--- src/rtl/telemetry_frame_rx.sv ---
// 8N1 UART receiver that assembles 4-byte guidance telemetry frames {pos_y, pos_x, vel_y, vel_x}.
// Optional inter-byte gap timeout is compiled in with `define FRAME_TIMEOUT_EN.
//
// state     | meaning
// ----------+-----------------------------------------------------------
// IDLE      | line idle, waiting for a falling edge on rx_s
// START     | counting to the start-bit centre, rejects glitches
// DATA      | sampling 8 data bits LSB-first at bit centres
// STOP      | sampling the stop bit; accept byte or flag framing error
// WAIT_HIGH | after a framing error, hold off until the line returns high
module telemetry_frame_rx #(
    parameter int CLK_FREQ     = 50000000,
    parameter int BAUD_RATE    = 9600,
    parameter int TIMEOUT_BITS = 20
) (
    input  logic       clk,
    input  logic       reset,
    input  logic       rx,
    output logic [7:0] pos_y,
    output logic [7:0] pos_x,
    output logic [7:0] vel_y,
    output logic [7:0] vel_x,
    output logic       frame_valid,
    output logic       frame_err
);
    localparam int BAUD_DIV = CLK_FREQ / BAUD_RATE;
    localparam int CNT_W    = $clog2(BAUD_DIV + 1);
    localparam logic [CNT_W-1:0] HALF_LOAD = CNT_W'(BAUD_DIV / 2 - 1);
    localparam logic [CNT_W-1:0] FULL_LOAD = CNT_W'(BAUD_DIV - 1);

    if (BAUD_DIV < 4 || TIMEOUT_BITS < 1) begin : g_bad_params
        $error("telemetry_frame_rx: BAUD_DIV must be >= 4 and TIMEOUT_BITS >= 1");
    end

    typedef enum logic [2:0] {IDLE, START, DATA, STOP, WAIT_HIGH} state_t;

    state_t           state;
    logic             rx_m;
    logic             rx_s;
    logic [CNT_W-1:0] baud_cnt;
    logic [2:0]       bit_cnt;
    logic [7:0]       shreg;
    logic [1:0]       idx;
    logic [7:0]       stg0;
    logic [7:0]       stg1;
    logic [7:0]       stg2;

`ifdef FRAME_TIMEOUT_EN
    localparam int GAP_MAX = TIMEOUT_BITS * BAUD_DIV;
    localparam int GAP_W   = $clog2(GAP_MAX + 1);
    localparam logic [GAP_W-1:0] GAP_LAST = GAP_W'(GAP_MAX - 1);
    logic [GAP_W-1:0] gap_cnt;
`endif

    always_ff @(posedge clk) begin
        if (reset) begin
            rx_m        <= 1'b1;
            rx_s        <= 1'b1;
            state       <= IDLE;
            baud_cnt    <= '0;
            bit_cnt     <= '0;
            shreg       <= '0;
            idx         <= '0;
            stg0        <= '0;
            stg1        <= '0;
            stg2        <= '0;
            pos_y       <= '0;
            pos_x       <= '0;
            vel_y       <= '0;
            vel_x       <= '0;
            frame_valid <= 1'b0;
            frame_err   <= 1'b0;
`ifdef FRAME_TIMEOUT_EN
            gap_cnt     <= '0;
`endif
        end else begin
            rx_m        <= rx;
            rx_s        <= rx_m;
            frame_valid <= 1'b0;
            frame_err   <= 1'b0;

            case (state)
                IDLE: begin
                    if (!rx_s) begin
                        baud_cnt <= HALF_LOAD;
                        state    <= START;
                    end
                end
                START: begin
                    if (baud_cnt != '0) begin
                        baud_cnt <= baud_cnt - 1'b1;
                    end else if (rx_s) begin
                        state <= IDLE;
                    end else begin
                        baud_cnt <= FULL_LOAD;
                        bit_cnt  <= '0;
                        state    <= DATA;
                    end
                end
                DATA: begin
                    if (baud_cnt != '0) begin
                        baud_cnt <= baud_cnt - 1'b1;
                    end else begin
                        shreg    <= {rx_s, shreg[7:1]};
                        baud_cnt <= FULL_LOAD;
                        bit_cnt  <= bit_cnt + 3'd1;
                        if (bit_cnt == 3'd7) state <= STOP;
                    end
                end
                STOP: begin
                    if (baud_cnt != '0) begin
                        baud_cnt <= baud_cnt - 1'b1;
                    end else if (rx_s) begin
                        state <= IDLE;
                        idx   <= idx + 2'd1;
                        case (idx)
                            2'd0: stg0 <= shreg;
                            2'd1: stg1 <= shreg;
                            2'd2: stg2 <= shreg;
                            default: begin
                                // Whole frame lands in one edge so readers never see a mix.
                                pos_y       <= stg0;
                                pos_x       <= stg1;
                                vel_y       <= stg2;
                                vel_x       <= shreg;
                                frame_valid <= 1'b1;
                            end
                        endcase
                    end else begin
                        frame_err <= 1'b1;
                        idx       <= '0;
                        state     <= WAIT_HIGH;
                    end
                end
                WAIT_HIGH: begin
                    if (rx_s) state <= IDLE;
                end
                default: state <= IDLE;
            endcase

`ifdef FRAME_TIMEOUT_EN
            // Placed after the FSM so a timeout overrides idx even if a start bit arrives now.
            if (state == STOP && baud_cnt == '0 && rx_s) begin
                gap_cnt <= '0;
            end else if (state == IDLE && idx != 2'd0) begin
                if (gap_cnt == GAP_LAST) begin
                    gap_cnt <= '0;
                    idx     <= '0;
                end else begin
                    gap_cnt <= gap_cnt + 1'b1;
                end
            end
`endif
        end
    end
endmodule

--- config.mk ---
export PLATFORM = ihp-sg13g2
export DESIGN_NAME = telemetry_frame_rx
export DESIGN_NICKNAME = d
export VERILOG_FILES = /design/src/rtl/telemetry_frame_rx.sv
export SDC_FILE = /design/constraint.sdc
export NUM_CORES = 1
export LEC_CHECK = 0
export CAP_MARGIN = 20
export CELL_PAD_IN_SITES_DETAIL_PLACEMENT = 0
export CELL_PAD_IN_SITES_GLOBAL_PLACEMENT = 2
export CORE_MARGIN = 18
export CORE_UTILIZATION = 25
export CTS_CLUSTER_DIAMETER = 40
export DETAILED_ROUTE_END_ITERATION = 8
export DONT_BUFFER_PORTS = 1
export PLACE_DENSITY = 0.58
export SLEW_MARGIN = 0
export SYNTH_ARGS = -nofsm -noshare
export SYNTH_HDL_FRONTEND = slang
export SYNTH_SLANG_ARGS = --single-unit
export TNS_END_PERCENT = 50
--- constraint.sdc ---
create_clock -name clk -period 2.4 [get_ports clk]
set_clock_uncertainty 0.2 [all_clocks]
set_input_delay 0 -clock clk [delete_from_list [all_inputs] [get_ports clk]]
set_output_delay 0 -clock clk [all_outputs]
set_load 0.005 [all_outputs]
==> results_dict.tcl, run 1 <==
set metrics [dict create \
    core.rowCount 46 \
    drc 0 \
    place_area_um2 8400 \
    drv_slew 0 \
    slew_headroom_pct 84.6 \
    io_buffer_count 0 \
    power.density_nw_per_um2 397 \
    tapCellCount 0 \
    clk_path_buf_depth 2 \
    p_leak_nw 1370 \
    arrival_ps 1980 \
    vias 3309 \
    regToRegSetupSlack_ps 390 \
    io_pins 37 \
    cts_tree "done" \
    synth_top_area_share_pct 55.3 \
    track_usage_pct 4.58 \
    r2r-end "vel_y[7]" \
    whs_endpoint "rx_s" \
    drv_fanout 1 \
    setup_tns_ps 0 \
    routed-wl-metal3_um 6870 \
    vias_per_cell 5.69 \
    hold_viol_final 0 \
    gp_congestion 0.446 \
    insertion_delay_ps 300 \
    cp-end-kind "flip-flop" \
    worstPathRequired_ps 2370 \
    synth-xor-area-share_pct 0 \
    diodes 0 \
    root_buffer "buf_8" \
    hold_path_class "reg2reg" \
    status "complete, but fails checks" \
    max_cap_violations 0 \
    grt_first_pass_wirelength_um 23300 \
    seq_area_frac_synth_pct 55.3 \
    die_area_um2 45600 \
    grt_pass1_vias 3417 \
    cts_setup_buffers 0 \
    hpwl_um 10200 \
    drt_iter0_markers 133 \
    rsz0062_at_grt "no" \
    nFillCells 2077 \
    metal3_usage_pct 7.41 \
    ys_ff_latch 89 \
    cts_buffers 17 \
    grt_max_degree 89 \
    setup_viol 0 \
    wirelength_um 15400 \
    synthTopCellsByArea "dfrbpq_1 55%, nand2_1 9.7%, a21oi_1 6.2%, a21oi_2 5.5%, nand2_2 4.1%" \
    grt_use_metal4_pct 0 \
    fin_area_um2 9360 \
    wl_metal4_um 330 \
    synth_ff_type "dfrbpq_1" \
    r2r_cells 7 \
    grt_use_metal2_pct 11.3 \
    final.period_utilization_pct 83.8 \
    worstMarginPinSlew_ps 385 \
    drt-metal2-wl_um 8190 \
    timing.fmax_mhz 497 \
    whs_path_depth 1 \
    clkSinkCount 89 \
    ctsHtreeMaxLevel 4 \
    rr_startpoint "baud_cnt[0]" \
    overflow 0 \
    violations "max-fanout violations" \
    syn_inst 460 \
    die_h_um 214 \
    worstSetupPathType "reg2reg" \
    grt.busiest_layer "Metal2" \
    avgSynthCellArea_um2 17.1 \
    crit_path_max_fanout 8 \
    ir_drop_v 0.00679 \
    synth_compound_area_share_pct 14.7 \
    nNetsFinal 580 \
    core_area_um2 30800 \
    clkTransAtPathRegs_ps 30 \
    critPathLaunchType "flip-flop" \
    drive_gt1_share_pct 14.8 \
    ys_warn_count 1 \
    syn_area_um2 7880 \
    synth_common_cells "105 x nand2_1, 89 x dfrbpq_1, 54 x a21oi_1" \
    ctsResizeCount 0 \
    synth.largest_area_cell "dfrbpq_1" \
    drt-wirelength-per-cell_um 26.5 \
    synth_cell_type_count 33 \
    synth_comb_area_leader "simple AND/OR/NAND/NOR gates" \
    synth.area.mux_share_pct 0.691 \
    yosys.area_share.simple_pct 24.8 \
    die_width_um 214 \
    yosysMostFrequentCell "nand2_1" \
    period_minus_slack_ps 2010 \
    drt-pass1-iter-count 5 \
    area_growth_pct 18.8 \
    antenna_found_initial 0 \
    initial_utilization_pct 25.6 \
    ant_nets 0 \
    hp-start "rx_m" \
]
[how the worst max path moves through the flow]
stage	from	slack [ps]	cells after the start	to
floorplan	baud_cnt[0]	830	7	vel_x[3]
global placement	baud_cnt[0]	410	6	baud_cnt[3]
detailed placement	baud_cnt[0]	370	7	vel_y[7]
CTS	reset	90	3	baud_cnt[5]
global route	baud_cnt[0]	180	7	vel_y[7]
finish	baud_cnt[0]	390	7	vel_y[7]
[routing by layer]
metal,vias to the layer above,share of wire [%]
Metal5,-,0.25
Metal4,5,2.1
Metal2,1495,53
Metal3,28,45
Metal1,1781,-
[state kept, by name (all words and copies together) (netlist names)]
name	cells
state	3
stg2	8
stg0	8
vel_y	8
pos_y	8
stg1	8
pos_x	8
baud_cnt	13
rx_m	1
rx_s	1
idx	2
frame_err	1
frame_valid	1
bit_cnt	3
vel_x	8
shreg	8
[cell families (layout without fill, tap and decap cells)]
kind of cell           after synthesis  count (layout)
flip-flops                          89              89
other                                1              89
AND/OR/NAND/NOR                    219             219
multiplexers                         3               3
buffers and inverters               41              75
AO/OA/AOI/OAI                      107             107
[area by class of cell]
cell class | count | area (um^2) | share of cell area, %
Sequential cell | 89 | 4360 | 46.6
Multi-Input combinational cell | 329 | 3170 | 33.8
Clock buffer | 17 | 749 | 8.00
Tie cell | 89 | 646 | 6.90
Inverter | 7 | 38.1 | 0.407
Clock inverter | 7 | 38.1 | 0.407
Timing Repair Buffer | 44 | 367 | 3.91
[placed cells by master (no fill, tap or decap)]
cell type,count
a21oi_1,54
nand2_1,105
nand3_1,8
nand4_1,5
and2_1,5
buf_8,1
nand3b_1,2
nor3_1,8
inv_1,14
buf_1,37
nand2b_1,3
nor2b_1,7
a21o_1,2
o21ai_1,14
a21oi_2,30
mux2_1,3
nor4_2,3
buf_2,2
nor2_1,20
a22oi_1,5
nor3_2,2
tiehi,89
or4_1,1
nor4_1,5
nand2_2,30
or3_1,2
buf_4,1
or2_1,3
and4_1,4
dfrbpq_1,89
buf_16,16
or3_2,1
dlygate4sd3_1,4
and3_1,5
a221oi_1,2
[worst max-delay path, cell delays in order (launching register included)]
cell,delay [ps]
dfrbpq_1,230
nor4_2,250
nand4_1,400
nor3_2,170
buf_2,180
buf_1,270
nand2_2,100
a21oi_2,70
[where the power goes]
part	total (mW)	internal, mW	switching, mW
registers	2.05	2.03	0.0164
logic	0.188	0.0590	0.129
clock network	1.49	1.01	0.478
[metrics by stage]
step           utilization [%]  setup slack [ps]  hold slack, ps  std cells  power [mW]
3_5_place_dp              27.3               369           -91.8        539        2.23
6_report                  30.4               389            81.2        582        3.72
3_3_place_gp              27.3               407           -93.4        539        2.23
4_1_cts                   30.1              87.8            82.4        567        3.76
5_1_grt                   30.4               184            91.0        582        3.85
2_1_floorplan                -               829           -94.8        548        2.21
[timing repair]
| item | 4_1_cts | 5_1_grt |
|---|---|---|
| hold buffers | 4 | 0 |
| hold endpoints to repair | 89 | 0 |
| endpoints found under the setup margin | 0 | 0 |
(Power assumes the default switching activity.)
==> run 2, diff against run 1 <==
- PLACE_DENSITY: 0.58 -> 0.6
- clock period: 2.4 -> 1.8 ns (I/O delays scaled with it)
==> run 2 against run 1 <==
Compared with the run above:
- highest routed layer is now Metal4
- sequential share of layout area decreased by 0.74 points
- clock-buffer cell count unchanged
- combinational power increased by 46%
- largest cell class unchanged
- non-clock buffer count increased by 1
- flip-flop and latch count unchanged
- first-iteration DRC count decreased by 12%
- the run still ends with max-fanout violations unresolved
- critical path type unchanged
- critical endpoint is now state[2]
==> results_dict.tcl, run 2 (synthesis gave the netlist of run 1 again) <==
set metrics [dict create \
    power.density_nw_per_um2 525 \
    critPathLaunchType "flip-flop" \
    dp_slack_ps 128 \
    place_inst 549 \
    grt_first_pass_wirelength_um 23300 \
    drc 0 \
    slew_headroom_pct 89.0 \
    core_area_um2 30800 \
    clkSinkCount 89 \
    insertion_delay_ps 300 \
    drv_slew 0 \
    worstPathRequired_ps 1780 \
    cp-end-kind "flip-flop" \
    gp_congestion 0.443 \
    root_buffer "buf_8" \
    die_area_um2 45600 \
    arrival_ps 1630 \
    p_leak_nw 1370 \
    status "complete, but fails checks" \
    initial_utilization_pct 25.6 \
    cts_tree "done" \
    layout_common_cells "105 x nand2_1, 89 x dfrbpq_1, 89 x tiehi, 54 x a21oi_1" \
    clk_path_buf_depth 2 \
    crit_path_max_fanout 5 \
    drt_iter0_markers 117 \
    violations "max-fanout violations" \
    final_common_cell "nand2_1" \
    timing.fmax_mhz 606 \
    grt_max_degree 90 \
    rsz0062_at_grt "no" \
    hold_viol_final 0 \
    drive_gt1_share_pct 16.3 \
    clkTransAtPathRegs_ps 30 \
    worstSetupPathType "reg2reg" \
    fin_util_pct 30.9 \
    diodes 0 \
    drt-wirelength-per-cell_um 25.7 \
    area_growth_pct 20.7 \
    track_usage_pct 4.57 \
    setup_tns_ps 0 \
    ir_drop_v 0.0115 \
    period_minus_slack_ps 1650 \
    grt_pass1_vias 3521 \
    drv_fanout 2 \
    vias_per_cell 5.63 \
    io_buffer_count 0 \
    setup_viol 0 \
    hpwl_um 10400 \
    ctsHtreeMaxLevel 4 \
    cts_buffers 17 \
    fin_ws_ps 149 \
    top_register "baud_cnt" \
    worstMarginPinSlew_ps 276 \
    io_pins 37 \
    die_h_um 214 \
    final_cells 583 \
    ant_nets 0 \
    vias 3283 \
    nNetsFinal 581 \
    wirelength_um 15000 \
    nFillCells 2046 \
    tapCellCount 0 \
    core.rowCount 46 \
    antenna_found_initial 0 \
    final.period_utilization_pct 91.7 \
    drt-pass1-iter-count 4 \
    hold_path_class "in2reg" \
    overflow 0 \
    die_width_um 214 \
    max_cap_violations 0 \
    largest_reg_flops 13 \
]
[run 2: changes by cell type in the layout (fill, tap and decap cells not counted)]
cell           previous run  this run
buf_1                    37        26
dlygate4sd3_1             4         8
buf_8                     1         4
buf_2                     2         4
buf_4                     1         3
and4_1                    4         3
and4_2                    0         1
buf_16                   16        17
[run 2: power breakdown]
group	switching (mW)	internal, mW
Sequential	0.0202	2.71
Combinational	0.177	0.0984
Clock	0.646	1.34
[run 2: cell type report]
class	count	area [um^2]	area share, %
Inverter	7	38.1	0.400
Tie cell	89	646	6.79
Sequential cell	89	4360	45.8
Timing Repair Buffer	45	515	5.42
Multi-Input combinational cell	329	3170	33.3
Clock inverter	7	38.1	0.400
Clock buffer	17	749	7.88
[run 2: repair_timing]
action,CTS,global route
gates resized for setup,0,1
setup endpoints to repair,0,2
endpoints found under the hold margin,89,84
setup buffers,0,1
hold buffers,6,3
[run 2: final timing paths]
kind / startpoint / cells after the start / slack [ps] / endpoint
worst max-delay path: baud_cnt[2] / 6 / 150 / state[2]
worst max register to register: baud_cnt[2] / 6 / 150 / state[2]
worst min register to register: stg1[6] / 2 / 100 / stg1[6]
worst min-delay path: reset / 3 / 10 / state[0]
[run 2: worst max-delay path, stage by stage (launching register included)]
cell           delay [ps]
dfrbpq_1              210
nor4_2                210
and4_2                260
buf_1                 110
a22oi_1                80
nor3_1                 80
dlygate4sd3_1         390
[run 2: routing by layer]
layer,global-route usage [%],vias up,part of all wire [%],routed length [um]
Metal1,-,1778,-,-
Metal2,11.2,1474,56,8360
Metal3,7.44,31,43,6400
Metal4,0,0,1.5,224
Metal5,0,-,0,0
[run 2: per-stage QoR]
step                area [um^2]  power, mW  hold slack (ps)
global placement           8540       2.98            -94.0
floorplan                  8520       2.94            -94.8
detailed placement         8540       2.99            -93.7
CTS                        9430       5.00             -407
global route               9510       5.16             2.14
finish                     9510       4.99             9.96
==> run 3, diff against run 2 <==
- PLACE_DENSITY: 0.6 -> 0.63
==> run 3 against run 2 <==
Compared with the run above:
- the run still ends with max-fanout violations unresolved
- cell area up 0.40%
- non-clock buffer count up 3
- sequential power about the same
- clock-buffer cell count unchanged
- flip-flop and latch count unchanged
- final cell count up 0.51%
- combinational power up 2%
- via count up 0.64%
- routed wire length down 2.0%
- critical path depth up 2
- critical endpoint is now vel_x[7]
- largest cell class unchanged
==> results_dict.tcl, run 3 (synthesis gave the netlist of run 1 again) <==
set metrics [dict create \
    ctsHtreeMaxLevel 4 \
    drt-metal2-wl_um 7920 \
    timing.fmax_mhz 594 \
    p_leak_nw 1370 \
    cp-end-kind "flip-flop" \
    vias 3304 \
    grt_pass1_vias 3512 \
    io_pins 37 \
    top_register "baud_cnt" \
    clk_path_buf_depth 2 \
    diodes 0 \
    final_common_cell "nand2_1" \
    drc 0 \
    drv_fanout 2 \
    largest_reg_flops 13 \
    vias_per_cell 5.64 \
    power.density_nw_per_um2 520 \
    fin_util_pct 31.0 \
    track_usage_pct 4.42 \
    die_width_um 214 \
    initial_utilization_pct 25.6 \
    drt_iter0_markers 142 \
    ctsResizeCount 0 \
    clkTransAtPathRegs_ps 30 \
    die_area_um2 45600 \
    root_buffer "buf_8" \
    gp_congestion 0.444 \
    period_minus_slack_ps 1680 \
    worstPathRequired_ps 1770 \
    area_growth_pct 21.2 \
    final_cells 586 \
    worstSetupPathType "reg2reg" \
    ant_nets 0 \
    status "complete, but fails checks" \
    clkSinkCount 89 \
    drt-pass1-iter-count 4 \
    grt_max_degree 90 \
    slew_headroom_pct 89.4 \
    drive_gt1_share_pct 17.7 \
    ir_drop_v 0.00645 \
    insertion_delay_ps 300 \
    violations "max-fanout violations" \
    final.period_utilization_pct 93.5 \
    cts_buffers 17 \
    hold_viol_final 0 \
    overflow 0 \
    critPathLaunchType "flip-flop" \
    setup_viol 0 \
    place_inst 552 \
    hold_path_class "in2reg" \
    drv_slew 0 \
    layout_common_cells "105 x nand2_1, 89 x dfrbpq_1, 89 x tiehi, 54 x a21oi_1" \
    tapCellCount 0 \
    arrival_ps 1650 \
    core.rowCount 46 \
    max_cap_violations 0 \
    nNetsFinal 584 \
    worstMarginPinSlew_ps 267 \
    grt_first_pass_wirelength_um 22800 \
    crit_path_max_fanout 7 \
    hpwl_um 10200 \
    io_buffer_count 0 \
    antenna_found_initial 0 \
    die_h_um 214 \
    wirelength_um 14700 \
    cts_tree "done" \
    wl_metal4_um 143 \
    routed-wl-metal3_um 6630 \
    drt-wirelength-per-cell_um 25.1 \
    core_area_um2 30800 \
]
==> run 3: area by class of cell <==
type                            instances  area (um^2)
Fill cell                            2059        21200
Clock inverter                          7         38.1
Tie cell                               89          646
Multi-Input combinational cell        329         3170
Clock buffer                           17          749
Inverter                                7         38.1
Sequential cell                        89         4360
Timing Repair Buffer                   48          555
==> run 3: final timing paths <==
check	from	slack, ps	end	depth (start not counted)
worst min register to register	stg1[0]	100	pos_x[0]	2
worst max register to register	baud_cnt[6]	120	vel_x[7]	8
worst min-delay path	reset	20	baud_cnt[5]	4
worst max-delay path	baud_cnt[6]	120	vel_x[7]	8
==> run 3: worst max-delay path, cell delays in order (launching register included) <==
cell and delay, ps:
dfrbpq_1 200, nor4_2 230, nand4_1 200, buf_2 160, or3_2 230, buf_4 110, buf_1 110, nand2_1 60
a21oi_2 50
==> run 3: stage by stage <==
stage	hold slack (ps)	setup WS [ps]	cell area, um^2	power, mW	setup TNS (ps)
2_1_floorplan	-94.8	229	8520	2.94	0
3_3_place_gp	-92.5	152	8600	2.98	0
3_5_place_dp	-91.9	138	8600	2.99	0
4_1_cts	-386	117	9470	4.98	0
5_1_grt	19.3	-0.216	9550	5.14	-0.216
6_report	17.6	117	9550	4.97	0
==> run 3: layer usage <==
layer / global-route usage [%] / up-vias / part of all wire, %
Metal1: - / 1782 / -
Metal2: 10.6 / 1496 / 54
Metal3: 7.43 / 26 / 45
Metal4: 0 / 0 / 0.97
Metal5: 0 / - / 0
==> run 3: power breakdown <==
part / total, mW / switching, mW / internal, mW
Sequential: 2.73 / 0.0184 / 2.71
Combinational: 0.281 / 0.180 / 0.101
Clock: 1.96 / 0.620 / 1.34
==> run 3: what timing repair did <==
item / in CTS / in global routing
endpoints found under the setup margin: 0 / 3
endpoints found under the hold margin: 89 / 85
hold buffers: 5 / 2
setup buffers: 0 / 3
